`src/rtl/refresh_scheduler.sv`:
```
// -----------------------------------------------------------------------------
// refresh_scheduler
//
// Turns the single-cycle refresh tick from the refresh interval counter into
// refresh requests for the DRAM command FSM. Keeps a backlog of postponed
// refreshes, asks for a refresh when the host side is idle or the backlog is
// urgent, and holds the bank busy for tRFC after every accepted refresh.
//
// Parameters
//   MAX_PENDING    maximum postponed refreshes (1..15)
//   URGENT_THRESH  backlog that forces a refresh regardless of host activity
//   T_RFC          refresh cycle time in clk cycles (1..255)
//
// Ports
//   clk            clock, all state on rising edge
//   rst            asynchronous, active-low reset
//   refresh_tick   one-cycle pulse: one refresh interval elapsed
//   host_idle      arbiter has no read/write pending this cycle
//   ref_ack        command FSM issued REFRESH (only honoured while ref_req=1)
//   ref_req        registered refresh request
//   ref_urgent     backlog >= URGENT_THRESH, arbiter must stall host traffic
//   ref_busy       registered, tRFC window active
//   pending        registered outstanding refresh count
//   ref_overflow   sticky, a tick arrived while the backlog was full
//   ref_issued_cnt acknowledged refresh count
//
// Build option
//   REF_STATS_EN   when defined, ref_issued_cnt counts accepted acks and
//                  saturates at 16'hFFFF; otherwise it is tied to zero.
// -----------------------------------------------------------------------------
module refresh_scheduler #(
  parameter int MAX_PENDING   = 8,
  parameter int URGENT_THRESH = 6,
  parameter int T_RFC         = 40
) (
  input  logic        clk,
  input  logic        rst,
  input  logic        refresh_tick,
  input  logic        host_idle,
  input  logic        ref_ack,
  output logic        ref_req,
  output logic        ref_urgent,
  output logic        ref_busy,
  output logic [3:0]  pending,
  output logic        ref_overflow,
  output logic [15:0] ref_issued_cnt
);

  typedef enum logic [1:0] {
    IDLE     = 2'd0,
    REQ      = 2'd1,
    RFC_WAIT = 2'd2
  } state_t;

  localparam logic [3:0] MAX_P  = 4'(MAX_PENDING);
  localparam logic [3:0] URG    = 4'(URGENT_THRESH);
  localparam logic [7:0] T_LOAD = 8'(T_RFC - 1);

  state_t     state, state_nxt;
  logic [7:0] timer, timer_nxt;
  logic       ack_accept;

  // An ack only counts while a request is actually outstanding.
  assign ack_accept = (state == REQ) && ref_ack;
  assign ref_urgent = (pending >= URG);

  // NOTE: every signal assigned in always_comb gets a default first, so no
  // path leaves it unassigned and no latch is inferred.
  always_comb begin
    state_nxt = state;
    timer_nxt = timer;
    case (state)
      IDLE: begin
        if ((pending != 4'd0) && (host_idle || ref_urgent)) state_nxt = REQ;
      end
      REQ: begin
        // Request is held until acked; host_idle dropping does not withdraw it.
        if (ref_ack) begin
          state_nxt = RFC_WAIT;
          timer_nxt = T_LOAD;
        end
      end
      RFC_WAIT: begin
        if (timer == 8'd0) state_nxt = IDLE;
        else               timer_nxt = timer - 8'd1;
      end
      default: state_nxt = IDLE;
    endcase
  end

  // NOTE: sequential state uses non-blocking assignments so every flop samples
  // pre-edge values regardless of statement order.
  always_ff @(posedge clk or negedge rst) begin
    if (!rst) begin
      state    <= IDLE;
      timer    <= 8'd0;
      ref_req  <= 1'b0;
      ref_busy <= 1'b0;
    end else begin
      state    <= state_nxt;
      timer    <= timer_nxt;
      // Outputs come from flops fed by next-state, so ref_ack has no
      // combinational path to ref_req.
      ref_req  <= (state_nxt == REQ);
      ref_busy <= (state_nxt == RFC_WAIT);
    end
  end

  // Backlog: a tick and an accepted ack in the same cycle cancel out, which
  // also covers the full-backlog case without flagging overflow.
  always_ff @(posedge clk or negedge rst) begin
    if (!rst) begin
      pending      <= 4'd0;
      ref_overflow <= 1'b0;
    end else begin
      case ({refresh_tick, ack_accept})
        2'b10: begin
          if (pending == MAX_P) ref_overflow <= 1'b1;
          else                  pending      <= pending + 4'd1;
        end
        2'b01:   pending <= pending - 4'd1;
        default: ;
      endcase
    end
  end

`ifdef REF_STATS_EN
  always_ff @(posedge clk or negedge rst) begin
    if (!rst) begin
      ref_issued_cnt <= 16'd0;
    end else if (ack_accept && (ref_issued_cnt != 16'hFFFF)) begin
      ref_issued_cnt <= ref_issued_cnt + 16'd1;
    end
  end
`else
  assign ref_issued_cnt = 16'd0;
`endif

endmodule

```
`config.mk`:
```
export PLATFORM = asap7
export DESIGN_NAME = refresh_scheduler
export DESIGN_NICKNAME = d
export VERILOG_FILES = /design/src/rtl/refresh_scheduler.sv
export SDC_FILE = /design/constraint.sdc
export NUM_CORES = 1
export LEC_CHECK = 0
export BUFFER_PORTS_ARGS = -buffer_cell BUFx2_ASAP7_75t_R
export CAP_MARGIN = 20
export CELL_PAD_IN_SITES_DETAIL_PLACEMENT = 0
export CELL_PAD_IN_SITES_GLOBAL_PLACEMENT = 1
export CORE_AREA = 1.2 1.2 8 6.5
export CORNER = TC
export CTS_CLUSTER_SIZE = 8
export DETAILED_ROUTE_END_ITERATION = 10
export DIE_AREA = 0 0 9.2 7.7
export PLACE_DENSITY = 0.88
export SLEW_MARGIN = 20
export SYNTH_ARGS = -nofsm -noshare
export SYNTH_HDL_FRONTEND = slang
export SYNTH_SLANG_ARGS = --single-unit
```
`constraint.sdc`:
```
# times in ps, capacitances in fF
create_clock -name clk -period 850 [get_ports clk]
set_clock_uncertainty 10 [all_clocks]
set_input_delay 85 -clock clk [delete_from_list [all_inputs] [get_ports clk]]
set_output_delay 85 -clock clk [all_outputs]
set_load 2 [all_outputs]
```
* Word-level counts from Yosys, hierarchy flattened
Cells that the tools add are included.
Storage, ports and cells: register bits 17, input port bits 5, output and inout bits 24, word-level logic and storage cells 40
Operators by class: $add $sub $neg 3, $lt $le $gt $ge 1, equal/unequal tests 10, muxes and demuxes 9, reduce and logical (&&, ||, !) cells 11
Operator list (number):
- two-way mux 8 bit | 2
- case mux 8 bit (2 select lines) | 1
- logical NOT 8 bit | 1
- case mux 4 bit (2 select lines) | 1
- subtractor 8 x 1 -> 8 bit (second input constant) | 1
- equality test 2 x 1 -> 1 bit (second input constant) | 3
- equality test 2 bit (second input constant) | 3
- two-way mux 2 bit | 3
- != test 2 bit (second input constant) | 3
- case mux 2 bit (3 select lines) | 1
- adder 4 x 1 -> 4 bit (second input constant) | 1
- equality test 4 bit (second input constant) | 1
- greater-or-equal comparator 4 x 3 -> 1 bit (second input constant) | 1
- two-way mux 4 bit | 1
- AND reduction 2 bit | 2
- nonzero test 2 bit | 2
- nonzero test 4 bit | 1
- subtractor 4 x 1 -> 4 bit (second input constant) | 1
- AND reduction 3 bit | 1
- logical AND 1 bit | 2
- logical NOT 2 bit | 1
- logical OR 1 bit | 1

* Depth between registers and ports, before layout
Gate-level depths: netlist (run 1).
depth in word-level cells 6, depth in mapped cells 8, depth with buffers taken out 7

* Worst setup path after synthesis (run 1)
OpenSTA, ideal clock, no wires.
kind input to register, from input ref_ack, to register pending[1], library setup time 28.1 ps, data arrival time 245.4 ps, required time 811.9 ps, path slack 566.5 ps, stages 6, buffers on the path 0, path through NAND2x1 -> OR3x2 -> INVx3 -> FAx1 -> AND3x1 -> AOI211x1
On the way: longest elaborated chain between the ends 4, elaborated cells between the ends (all ways) 7
RTL lines:
- start, declared | line 40 | input logic ref_ack,
- logical AND 1 bit * | line 64 | assign ack_accept = (state == REQ) && ref_ack;
- equality test 2 bit or equality test 2 x 1 -> 1 bit (tied branches) | line 116 | case ({refresh_tick, ack_accept})
- != test 2 bit (no source line) or nonzero test 2 bit (tied branches)
- AND reduction 2 bit (no source line)
- end signal, assigned | line 119 | else pending <= pending + 4'd1;
- end signal, assigned | line 121 | 2'b01: pending <= pending - 4'd1;
- end, declared | line 44 | output logic [3:0] pending,
Every way passes the cells marked *; elsewhere a longest branch is shown, timed or not. A chain may end at the register's enable or synchronous reset.

==> qor.csv, run 1 <==
metric,value,unit
Initial Utilization,42.1,%
num rows,19,
final setup violating endpoints,0,
PwrDens,6140,nW/um^2
# diodes,0,
critical path class,reg -> reg,
wl on M2,94,um
hold slack,31.0,ps
CP startpoint kind,flop,
I/O Buffers,12,
final WL,243,um
Syn Area/Cell,0.134,sq um
Period minus WS final,302,ps
end-of-flow core utilization,48.2,%
nets,142,
Post-CTS Resized,0,
Post-DP HPWL,194,um
critical path peak fanout,8,
Area growth syn-to-layout,14.6,%
fin crit share,35.6,%
wire per inst,1.40,um
Synth Cell Area,14.6,sq um
Yosys warning count,1,
CTS tree,built,
worst vdd ir,922,uV
DR WL M3,104,um
largest net degree at the start of global routing,16,
1st-pass router iterations,2,
CP Capture Type,flop,
max cap viols,0,
Unique masters post-synth,27,
Post-DP Area,16.4,sq um
Worst Path Arrival,320,ps
Cells after Synth,109,
share of cells above drive strength 1,25.2,%
Worst Hold Class,in -> async,
residual DRC count,0,
first-pass GRT wire length,407,um
final max-slew violation count,0,
Max-slew headroom,66.2,%
DR vias,984,
register area share after synthesis,39.0,%
Crit path required time,868,ps
Leak,10.2,nW
slack of the critical path,548,ps
CTS Buf Count,3,
GPL Wtd Cong,0.508,
measured slew at the worst slew-check pin,108,ps
M4 wire len,25,um
vias in the first global route,946,
"Design Area, Final",16.7,sq um
width of the chip,9.20,um
TNS Setup,0,ps
Place WS,531,ps
status,"complete, no violations",
Die Y,7.70,um
clock tree root buffer cell,BUFx2,
RSZ-0062 raised after global routing,no,
CTS max path bufs,2,
Setup Buffers After CTS,0,
Worst-path clk slew,28,ps
clock latency on the worst-skew pair,44,ps
Ports,29,
Global Route Usage Sum,4.48,%
H-Tree Depth,1,
Filler cells,180,
"FF+latch count, synth",15,
Detailed Route Iter0 Violations,19,
die area,70.8,sq um
Final Hold Viols,0,
gr ovfl total,0,
core area,34.6,sq um
post-route antenna net violation count,0,
fmax,3.31,GHz
CTS sink count,15,
CTS Hold Bufs,0,
via/cell ratio,5.69,
[where the power goes]
| group | leakage [nW] | internal, mW | switching [mW] |
|---|---|---|---|
| Clock | 0.273 | 0.00479 | 0.00679 |
| Sequential | 2.65 | 0.0268 | 0.00952 |
| Combinational | 7.33 | 0.0252 | 0.0294 |
[sequential cells by signal, summed over array words and instances, names as in the netlist]
signal        flops
ref_overflow      1
pending           4
ref_busy          1
timer             8
ref_req           1
[kinds of logic after synthesis]
kind of cell | Yosys count | share of synthesized area, %
adder cells (fa/ha/maj) | 1 | 1.40
flip-flops | 15 | 39.0
XOR/XNOR | 2 | 2.20
AO/OA/AOI/OAI | 29 | 25.0
buffers and inverters | 32 | 14.0
AND/OR/NAND/NOR | 28 | 17.7
other | 2 | 0.601
[critical path, stage by stage (launching register included)]
cell and delay [ps]:
DFFASRHQNx1 88, NAND2x1 25, OR3x2 46, INVx3 16
FAx1 58, AND3x1 26, AOI211x1 14
[synth_stat cells (all sizes together)]
cell | number | area share [%]
TIEHI | 1 | 0.30
OA211 | 1 | 0.80
OAI21 | 3 | 2.4
AND4 | 2 | 1.4
AO21 | 6 | 3.6
AOI21 | 1 | 0.80
AND2 | 4 | 2.4
AO22 | 1 | 0.90
TIELO | 1 | 0.30
NOR2 | 1 | 0.60
FA | 1 | 1.4
OR2 | 3 | 2.4
BUF | 19 | 9.7
OR3 | 4 | 2.5
XNOR2 | 2 | 2.2
AO32 | 1 | 0.80
AND3 | 8 | 4.8
AOI211 | 6 | 7.2
OAI22 | 5 | 5.0
NAND2 | 6 | 3.6
OA21 | 5 | 3.5
INV | 13 | 4.3
DFFASRHQN | 15 | 39
[layout by cell type, fill, tap and decap left out, types with 2 or more instances in the layout]
cell / synthesis / routed
AO21x1: 6 / 6
XNOR2x2: 2 / 2
AND3x1: 8 / 8
INVx1: 11 / 11
NAND2x1: 6 / 6
OR3x1: 3 / 3
OAI21x1: 3 / 3
OA21x2: 5 / 5
TIEHIx1: 1 / 15
DFFASRHQNx1: 15 / 15
AOI211x1: 6 / 6
OR2x2: 2 / 2
TIELOx1: 1 / 16
AND4x1: 2 / 2
OAI22x1: 5 / 5
BUFx2: 17 / 16
INVx3: 2 / 2
AND2x2: 4 / 4
[area by class of cell]
| class | count | area [sq um] | area share [%] |
|---|---|---|---|
| multi-input combinational | 60 | 6.75 | 40.4 |
| sequential | 15 | 5.69 | 34.1 |
| tie | 31 | 1.36 | 8.12 |
| tap | 38 | 1.11 | 6.64 |
| timing repair buffer | 12 | 0.875 | 5.24 |
| inverter | 13 | 0.627 | 3.76 |
| clock buffer | 4 | 0.292 | 1.75 |
[path summary, 6_finish.rpt]
| path | slack [ps] | endpoint | start | depth (start not counted) |
|---|---|---|---|---|
| max reg2reg | 548 | pending[1]$_DFFE_PN0P_ | ref_busy$_DFF_PN0_ | 6 |
| min | 31 | timer[3]$_DFFE_PN0P_ | rst | 1 |
| max in group asynchronous | 779 | ref_overflow$_DFFE_PN0P_ | rst | 1 |
| min reg2reg | 44 | ref_overflow$_DFFE_PN0P_ | ref_overflow$_DFFE_PN0P_ | 1 |
| min in group clk | 44 | ref_overflow$_DFFE_PN0P_ | ref_overflow$_DFFE_PN0P_ | 1 |
| max | 548 | pending[1]$_DFFE_PN0P_ | ref_busy$_DFF_PN0_ | 6 |
[routing by layer]
layer	vias up	share of wire [%]	GRT usage, %
M3	56	43	7.48
M7	-	0	0
M6	0	0	0
M2	541	39	9.79
M5	0	7.8	2.95
M1	371	-	-
M4	16	10	2.04
[stage by stage]
step	std cells	total power, mW
6_report	173	0.103
3_3_place_gp	169	0.0912
3_5_place_dp	169	0.0914
5_1_grt	173	0.107
2_1_floorplan	138	0.0841
4_1_cts	173	0.103
No activity file was read; power rests on OpenSTA's default activity.
==> run 2, diff against run 1 <==
Settings changed: ABC_AREA set to 1, CORE_AREA 1.2 1.2 8 6.5 to 1.2 1.2 8.4 6.9, DIE_AREA 0 0 9.2 7.7 to 0 0 9.6 8.1, PLACE_DENSITY 0.88 to 0.83.
Clock period 850 ps to 304 ps, I/O delays scaled along.
==> qor.csv, run 2 <==
metric,value,unit,change
status,"complete, no violations",,
CP Cell Sequence,"INVx4, AND3x1, BUFx3, NOR2x2, AO21x2, NAND2x1, OA21x2",,
final setup violating endpoints,0,,unchanged
# diodes,0,,unchanged
Post-DP HPWL,215,um,+11%
Ports,29,,unchanged
clock tree root buffer cell,BUFx2,,
worst vdd ir,5550,uV,+500%
Syn Area/Cell,0.136,sq um,+1.7%
largest net degree at the start of global routing,16,,unchanged
hold slack,6.44,ps,-24.5 ps
critical path peak fanout,6,,-2
Cells after Synth,116,,+6.4%
GPL Wtd Cong,0.527,,+3.8%
fmax,3.60,GHz,+8.8%
Leak,11.4,nW,+11%
critical path class,reg -> reg,,
measured slew at the worst slew-check pin,75.7,ps,-32.5 ps
width of the chip,9.60,um,+4.3%
num rows,20,,+1
most frequent cell after synthesis,BUFx2,,
max incr delay on CP,75,ps,-13 ps
share of cells above drive strength 1,28.9,%,+3.7 points
die area,77.8,sq um,+9.8%
Global Route Usage Sum,4.29,%,-0.19 points
CP Capture Type,flop,,
H-Tree Depth,1,,unchanged
DR vias,977,,-0.71%
Crit path required time,321,ps,-546 ps
via/cell ratio,5.17,,-9.1%
"FF+latch count, synth",15,,unchanged
Worst Hold Class,in -> reg,,
Area growth syn-to-layout,17.0,%,
Largest regs,"timer (8), pending (4)",,
CP Capture Point,pending[1]$_DFFE_PN0P_,,
CTS sink count,15,,unchanged
Max-slew headroom,76.4,%,+10 points
largest family of logic cells by synthesized area,simple AND/OR/NAND/NOR gates,,
vias in the first global route,945,,-0.11%
first-pass GRT wire length,425,um,+4.4%
Initial Utilization,40.9,%,-1.1 points
max reg flops,8,,unchanged
top post-synthesis cells by area,"DFFASRHQNx1, NAND2x1, BUFx2",,
r2r startpoint,ref_req$_DFF_PN0_,,
post-synth top area share,36.1,%,-3.0 points
register area share after synthesis,36.1,%,-3.0 points
final max-slew violation count,0,,unchanged
compound-cell area share of the yosys netlist,14.4,%,-11 points
Slowest cell on crit path,DFFASRHQNx1,,
"top cells by count, synth","BUFx2, DFFASRHQNx1, INVx1, NAND2x1, OAI21x1",,
TNS Setup,0,ps,unchanged
core area,38.5,sq um,+11%
Worst Path Arrival,295,ps,-25 ps
most frequent cells in the layout,"BUFx2, TIELOx1, DFFASRHQNx1, TIEHIx1",,
largest register by flop count,timer,,
wire per inst,1.35,um,-3.9%
CTS tree,built,,
final WL,255,um,+4.9%
Die Y,8.10,um,+5.2%
CP startpoint kind,flop,,
fin crit share,91.4,%,+56 points
post-route antenna net violation count,0,,unchanged
residual DRC count,0,,unchanged
Final Hold Viols,0,,unchanged
simple-gate share of the synthesized area,26.3,%,+8.6 points
Yosys warning count,1,,unchanged
RR Endpoint,pending[1]$_DFFE_PN0P_,,
CTS max path bufs,2,,unchanged
PwrDens,19600,nW/um^2,+220%
CTS Buf Count,3,,unchanged
Synth Cell Area,15.8,sq um,+8.2%
max cap viols,0,,unchanged
cell taking the most area after synthesis,DFFASRHQNx1,,
Reg2Reg Depth,7,,+1
Worst R2R Setup Slack,26,ps,-522 ps
clock latency on the worst-skew pair,43,ps,about the same
Detailed Route Iter0 Violations,10,,-9
I/O Buffers,12,,unchanged
post-synthesis adder-cell area fraction,1.30,%,-0.11 points
Worst-path clk slew,27,ps,about the same
1st-pass router iterations,2,,unchanged
crit path from,ref_req$_DFF_PN0_,,
prevailing post-synth register cell,DFFASRHQNx1,,
XOR/XNOR Fraction of Synth Area,7.22,%,+5.0 points
gr ovfl total,0,,unchanged
Unique masters post-synth,31,,+15%
ys async rst share,100,%,unchanged
nets,156,,+9.9%
"most common cell after layout, fill and taps aside",BUFx2,,
Period minus WS final,278,ps,-24.5 ps
RSZ-0062 raised after global routing,no,,
[run 2: cell types whose count changed after synthesis, moves of 3 or more]
cell / previous run / this run
NAND2x1: 6 / 14
AND3x1: 8 / 3
AOI211x1: 6 / 1
OAI21x1: 3 / 8
XOR2x2: 0 / 5
NAND3x1: 0 / 4
NOR2x1: 1 / 5
OA21x2: 5 / 1
OAI22x1: 5 / 1
INVx1: 11 / 14
NAND2x2: 0 / 3
[run 2: stage by stage]
stage | total power, mW | utilization (%) | worst slack (ps) | cells | area (sq um)
3_3_place_gp | 0.330 | 46.6 | 34.3 | 182 | 17.9
3_5_place_dp | 0.333 | 46.6 | 30.2 | 182 | 17.9
2_1_floorplan | 0.300 | - | 30.1 | 145 | 17.0
6_report | 0.362 | 47.9 | 26.3 | 189 | 18.4
4_1_cts | 0.364 | 47.9 | 26.2 | 189 | 18.4
5_1_grt | 0.379 | 47.9 | 17.0 | 189 | 18.4
[run 2: per-layer routing]
metal / routed length (um) / GRT usage (%)
M2: 94 / 9.57
M3: 107 / 7.25
M4: 27 / 1.93
M5: 24 / 2.65
M6: 0 / 0
M7: 0 / 0
[run 2: how the worst min path moves through the flow]
stage,from,endpoint,cells after the start
finish,ref_ack,ref_req$_DFF_PN0_,3
global placement,rst,ref_req$_DFF_PN0_,1
floorplan,rst,pending[0]$_DFFE_PN0P_,0
detailed placement,rst,ref_req$_DFF_PN0_,1
CTS,ref_ack,ref_req$_DFF_PN0_,3
global route,ref_ack,ref_req$_DFF_PN0_,3
[run 2: report_power, final]
part	total, mW	switching (mW)	internal [mW]
Combinational	0.216	0.124	0.0918
Sequential	0.114	0.0265	0.0872
Clock	0.0319	0.0185	0.0134
Total	0.362	0.169	0.192
[run 2: layout make-up]
type / instances / area (sq um)
Fill cell: 204 / 20.0
Multi-Input combinational cell: 64 / 7.76
Sequential cell: 15 / 5.69
Tie cell: 31 / 1.36
Timing Repair Buffer: 17 / 1.27
Tap cell: 40 / 1.17
Inverter: 18 / 0.919
Clock buffer: 4 / 0.292
[run 2: worst max-delay path: cells and delay by family, from the launching register on]
| family | cells | cell delay [ps] |
|---|---|---|
| and+or+nand+nor | 3 | 67 |
| buffers and inverters | 2 | 49 |
| AOI/OAI and AO/OA | 2 | 58 |
| DFF | 1 | 75 |
[run 2: logic make-up after synthesis]
| kind of cell | count (synthesis) |
|---|---|
| simple gates | 36 |
| buf+inv | 35 |
| compound gates | 20 |
| flops | 15 |
| xor+xnor | 7 |
| other cells | 2 |
| fa+ha+maj | 1 |
[run 2: repair_timing]
action,CTS,global route
endpoints found under the hold margin,16,0
resized for setup,0,0
hold buffers,3,0
setup buffers,0,0
==> run 3, diff against run 2 <==
Settings changed: CAP_MARGIN 20 to not set, CORE_AREA 1.2 1.2 8.4 6.9 to 1.2 1.2 8.6 7, DIE_AREA 0 0 9.6 8.1 to 0 0 9.8 8.2, PLACE_DENSITY 0.83 to 0.8.
==> qor.csv, run 3 (synthesis results as in run 2) <==
metric,value,unit,change
Register Area,5.69,sq um,unchanged
1st-pass router iterations,3,,+1
Worst R2R Setup Slack,29,ps,+3 ps
critical path class,reg -> reg,,
DR vias,956,,-2.1%
sequential fraction of design power,30.5,%,-0.9 points
max cap viols,0,,unchanged
Detailed Route Iter0 Violations,9,,-1
width of the chip,9.80,um,+2.1%
Filler cells,210,,+2.9%
wire per inst,1.35,um,+0.39%
critical path peak fanout,6,,unchanged
wl on M2,118,um,+26%
gr ovfl total,0,,unchanged
worst vdd ir,4320,uV,-22%
Die Y,8.20,um,+1.2%
final WL,256,um,+0.39%
CTS max path bufs,2,,unchanged
final setup violating endpoints,0,,unchanged
core area,39.7,sq um,+3.0%
share of cells above drive strength 1,28.9,%,unchanged
PwrDens,20100,nW/um^2,+2.6%
Slowest cell on crit path,DFFASRHQNx1,,
Crit path required time,323,ps,+2 ps
CTS Buf Count,3,,unchanged
CTS sink count,15,,unchanged
Cell Int Power,0.203,mW,+5.4%
most frequent cells in the layout,"BUFx2, TIELOx1, DFFASRHQNx1, TIEHIx1",,
via/cell ratio,5.06,,-2.1%
max incr delay on CP,75,ps,about the same
RSZ-0062 raised after global routing,no,,
first-pass GRT wire length,446,um,+4.9%
CTS tree,built,,
"most common cell after layout, fill and taps aside",BUFx2,,
M4 wire len,17,um,-37%
sw power,0.171,mW,+1.0%
Global Route Usage Sum,4.26,%,-0.026 points
CP Cell Sequence,"INVx4, AND3x1, BUFx3, NOR2x2, AO21x2, NAND2x1, OA21x2",,
final max-slew violation count,0,,unchanged
Period minus WS final,275,ps,-2.75 ps
Worst Path Arrival,294,ps,about the same
sw frac,45.7,%,-1.1 points
Largest regs,"timer (8), pending (4)",,
Post-CTS Resized,0,,unchanged
residual DRC count,0,,unchanged
measured slew at the worst slew-check pin,72.8,ps,-2.91 ps
H-Tree Depth,1,,unchanged
# diodes,0,,unchanged
combinational share of power,57.7,%,-2.0 points
Worst Hold Class,in -> reg,,
nets,156,,unchanged
Leak,11.6,nW,+2.1%
Non-Filler Instances,189,,unchanged
clock tree root buffer cell,BUFx2,,
Max-slew headroom,77.3,%,+0.91 points
post-route antenna net violation count,0,,unchanged
Clock power frac,11.7,%,+2.9 points
max reg flops,8,,unchanged
largest register by flop count,timer,,
Reg2Reg Depth,7,,unchanged
GPL Wtd Cong,0.560,,+6.2%
I/O Buffers,12,,unchanged
Area growth syn-to-layout,17.9,%,
Ports,29,,unchanged
CP startpoint kind,flop,,
Final Hold Viols,0,,unchanged
status,"complete, no violations",,
TNS Setup,0,ps,unchanged
Initial Utilization,39.7,%,-1.2 points
num rows,20,,unchanged
vias in the first global route,977,,+3.4%
placed cells,182,,unchanged
fin crit share,90.5,%,-0.91 points
fmax,3.64,GHz,+1.0%
largest net degree at the start of global routing,16,,unchanged
CP Capture Type,flop,,
Multi-input gate area,7.76,sq um,unchanged
clock latency on the worst-skew pair,44,ps,about the same
Worst Hold Depth,3,,unchanged
die area,80.4,sq um,+3.3%
Worst-path clk slew,28,ps,about the same
DR WL M3,105,um,-1.9%
Post-DP HPWL,218,um,+1.4%
[run 3: worst max-delay path: cells and delay by family (launching register included)]
kind            cells  cell delay [ps]
flops               1               75
simple gates        3               67
compound gates      2               57
buf+inv             2               49
[run 3: what timing repair did]
item,4_1_cts,5_1_grt
endpoints found under the hold margin,16,0
setup endpoints to repair,0,0
setup buffers,0,0
hold buffers,3,0
[run 3: power by group through the flow]
| stage | logic, mW | registers [mW] | clock network (mW) |
|---|---|---|---|
| after floorplan | 0.187 | 0.113 | 0 |
| after global placement | 0.215 | 0.116 | 0 |
| after detailed placement | 0.216 | 0.116 | 0 |
| after CTS | 0.218 | 0.114 | 0.0449 |
| after global routing | 0.228 | 0.117 | 0.0468 |
| final | 0.216 | 0.114 | 0.0439 |
[run 3: final cells by class]
| cell class | count | share of cell area (%) |
|---|---|---|
| tie cells | 31 | 7.30 |
| inverters | 18 | 4.95 |
| well taps | 40 | 6.28 |
| flip-flops and latches | 15 | 30.6 |
| repair buffers | 17 | 6.83 |
| multi-input cells | 64 | 41.8 |
| clock buffers | 4 | 2.28 |
[run 3: stage by stage]
stage          cell area (sq um)  power (mW)  setup slack (ps)  hold slack [ps]  util, %
6_report                    18.6       0.374              29.0             5.53     46.8
5_1_grt                     18.6       0.392              15.9             3.15     46.8
4_1_cts                     18.6       0.377              28.4             4.76     46.8
3_5_place_dp                17.9       0.333              31.4             30.9     45.2
3_3_place_gp                17.9       0.330              35.3             30.1     45.2
2_1_floorplan               17.0       0.300              30.1           -0.763        -
[run 3: per-layer routing]
metal  part of all wire, %  global-route usage (%)  vias to the layer above
M7                       0                       0                        -
M6                       0                       0                        0
M5                     5.9                    2.49                        0
M4                     6.6                    1.09                       14
M3                      41                    7.45                       46
M2                      46                    10.0                      523
M1                       -                       -                      373
[run 3: worst paths after layout]
kind / end / startpoint
worst max-delay path: pending[1]$_DFFE_PN0P_ / ref_req$_DFF_PN0_
worst min-delay path: ref_req$_DFF_PN0_ / ref_ack
worst max register to register: pending[1]$_DFFE_PN0P_ / ref_req$_DFF_PN0_
worst min register to register: ref_overflow$_DFFE_PN0P_ / ref_overflow$_DFFE_PN0P_
max in group asynchronous: ref_req$_DFF_PN0_ / rst
min in group asynchronous: timer[7]$_DFFE_PN0P_ / rst
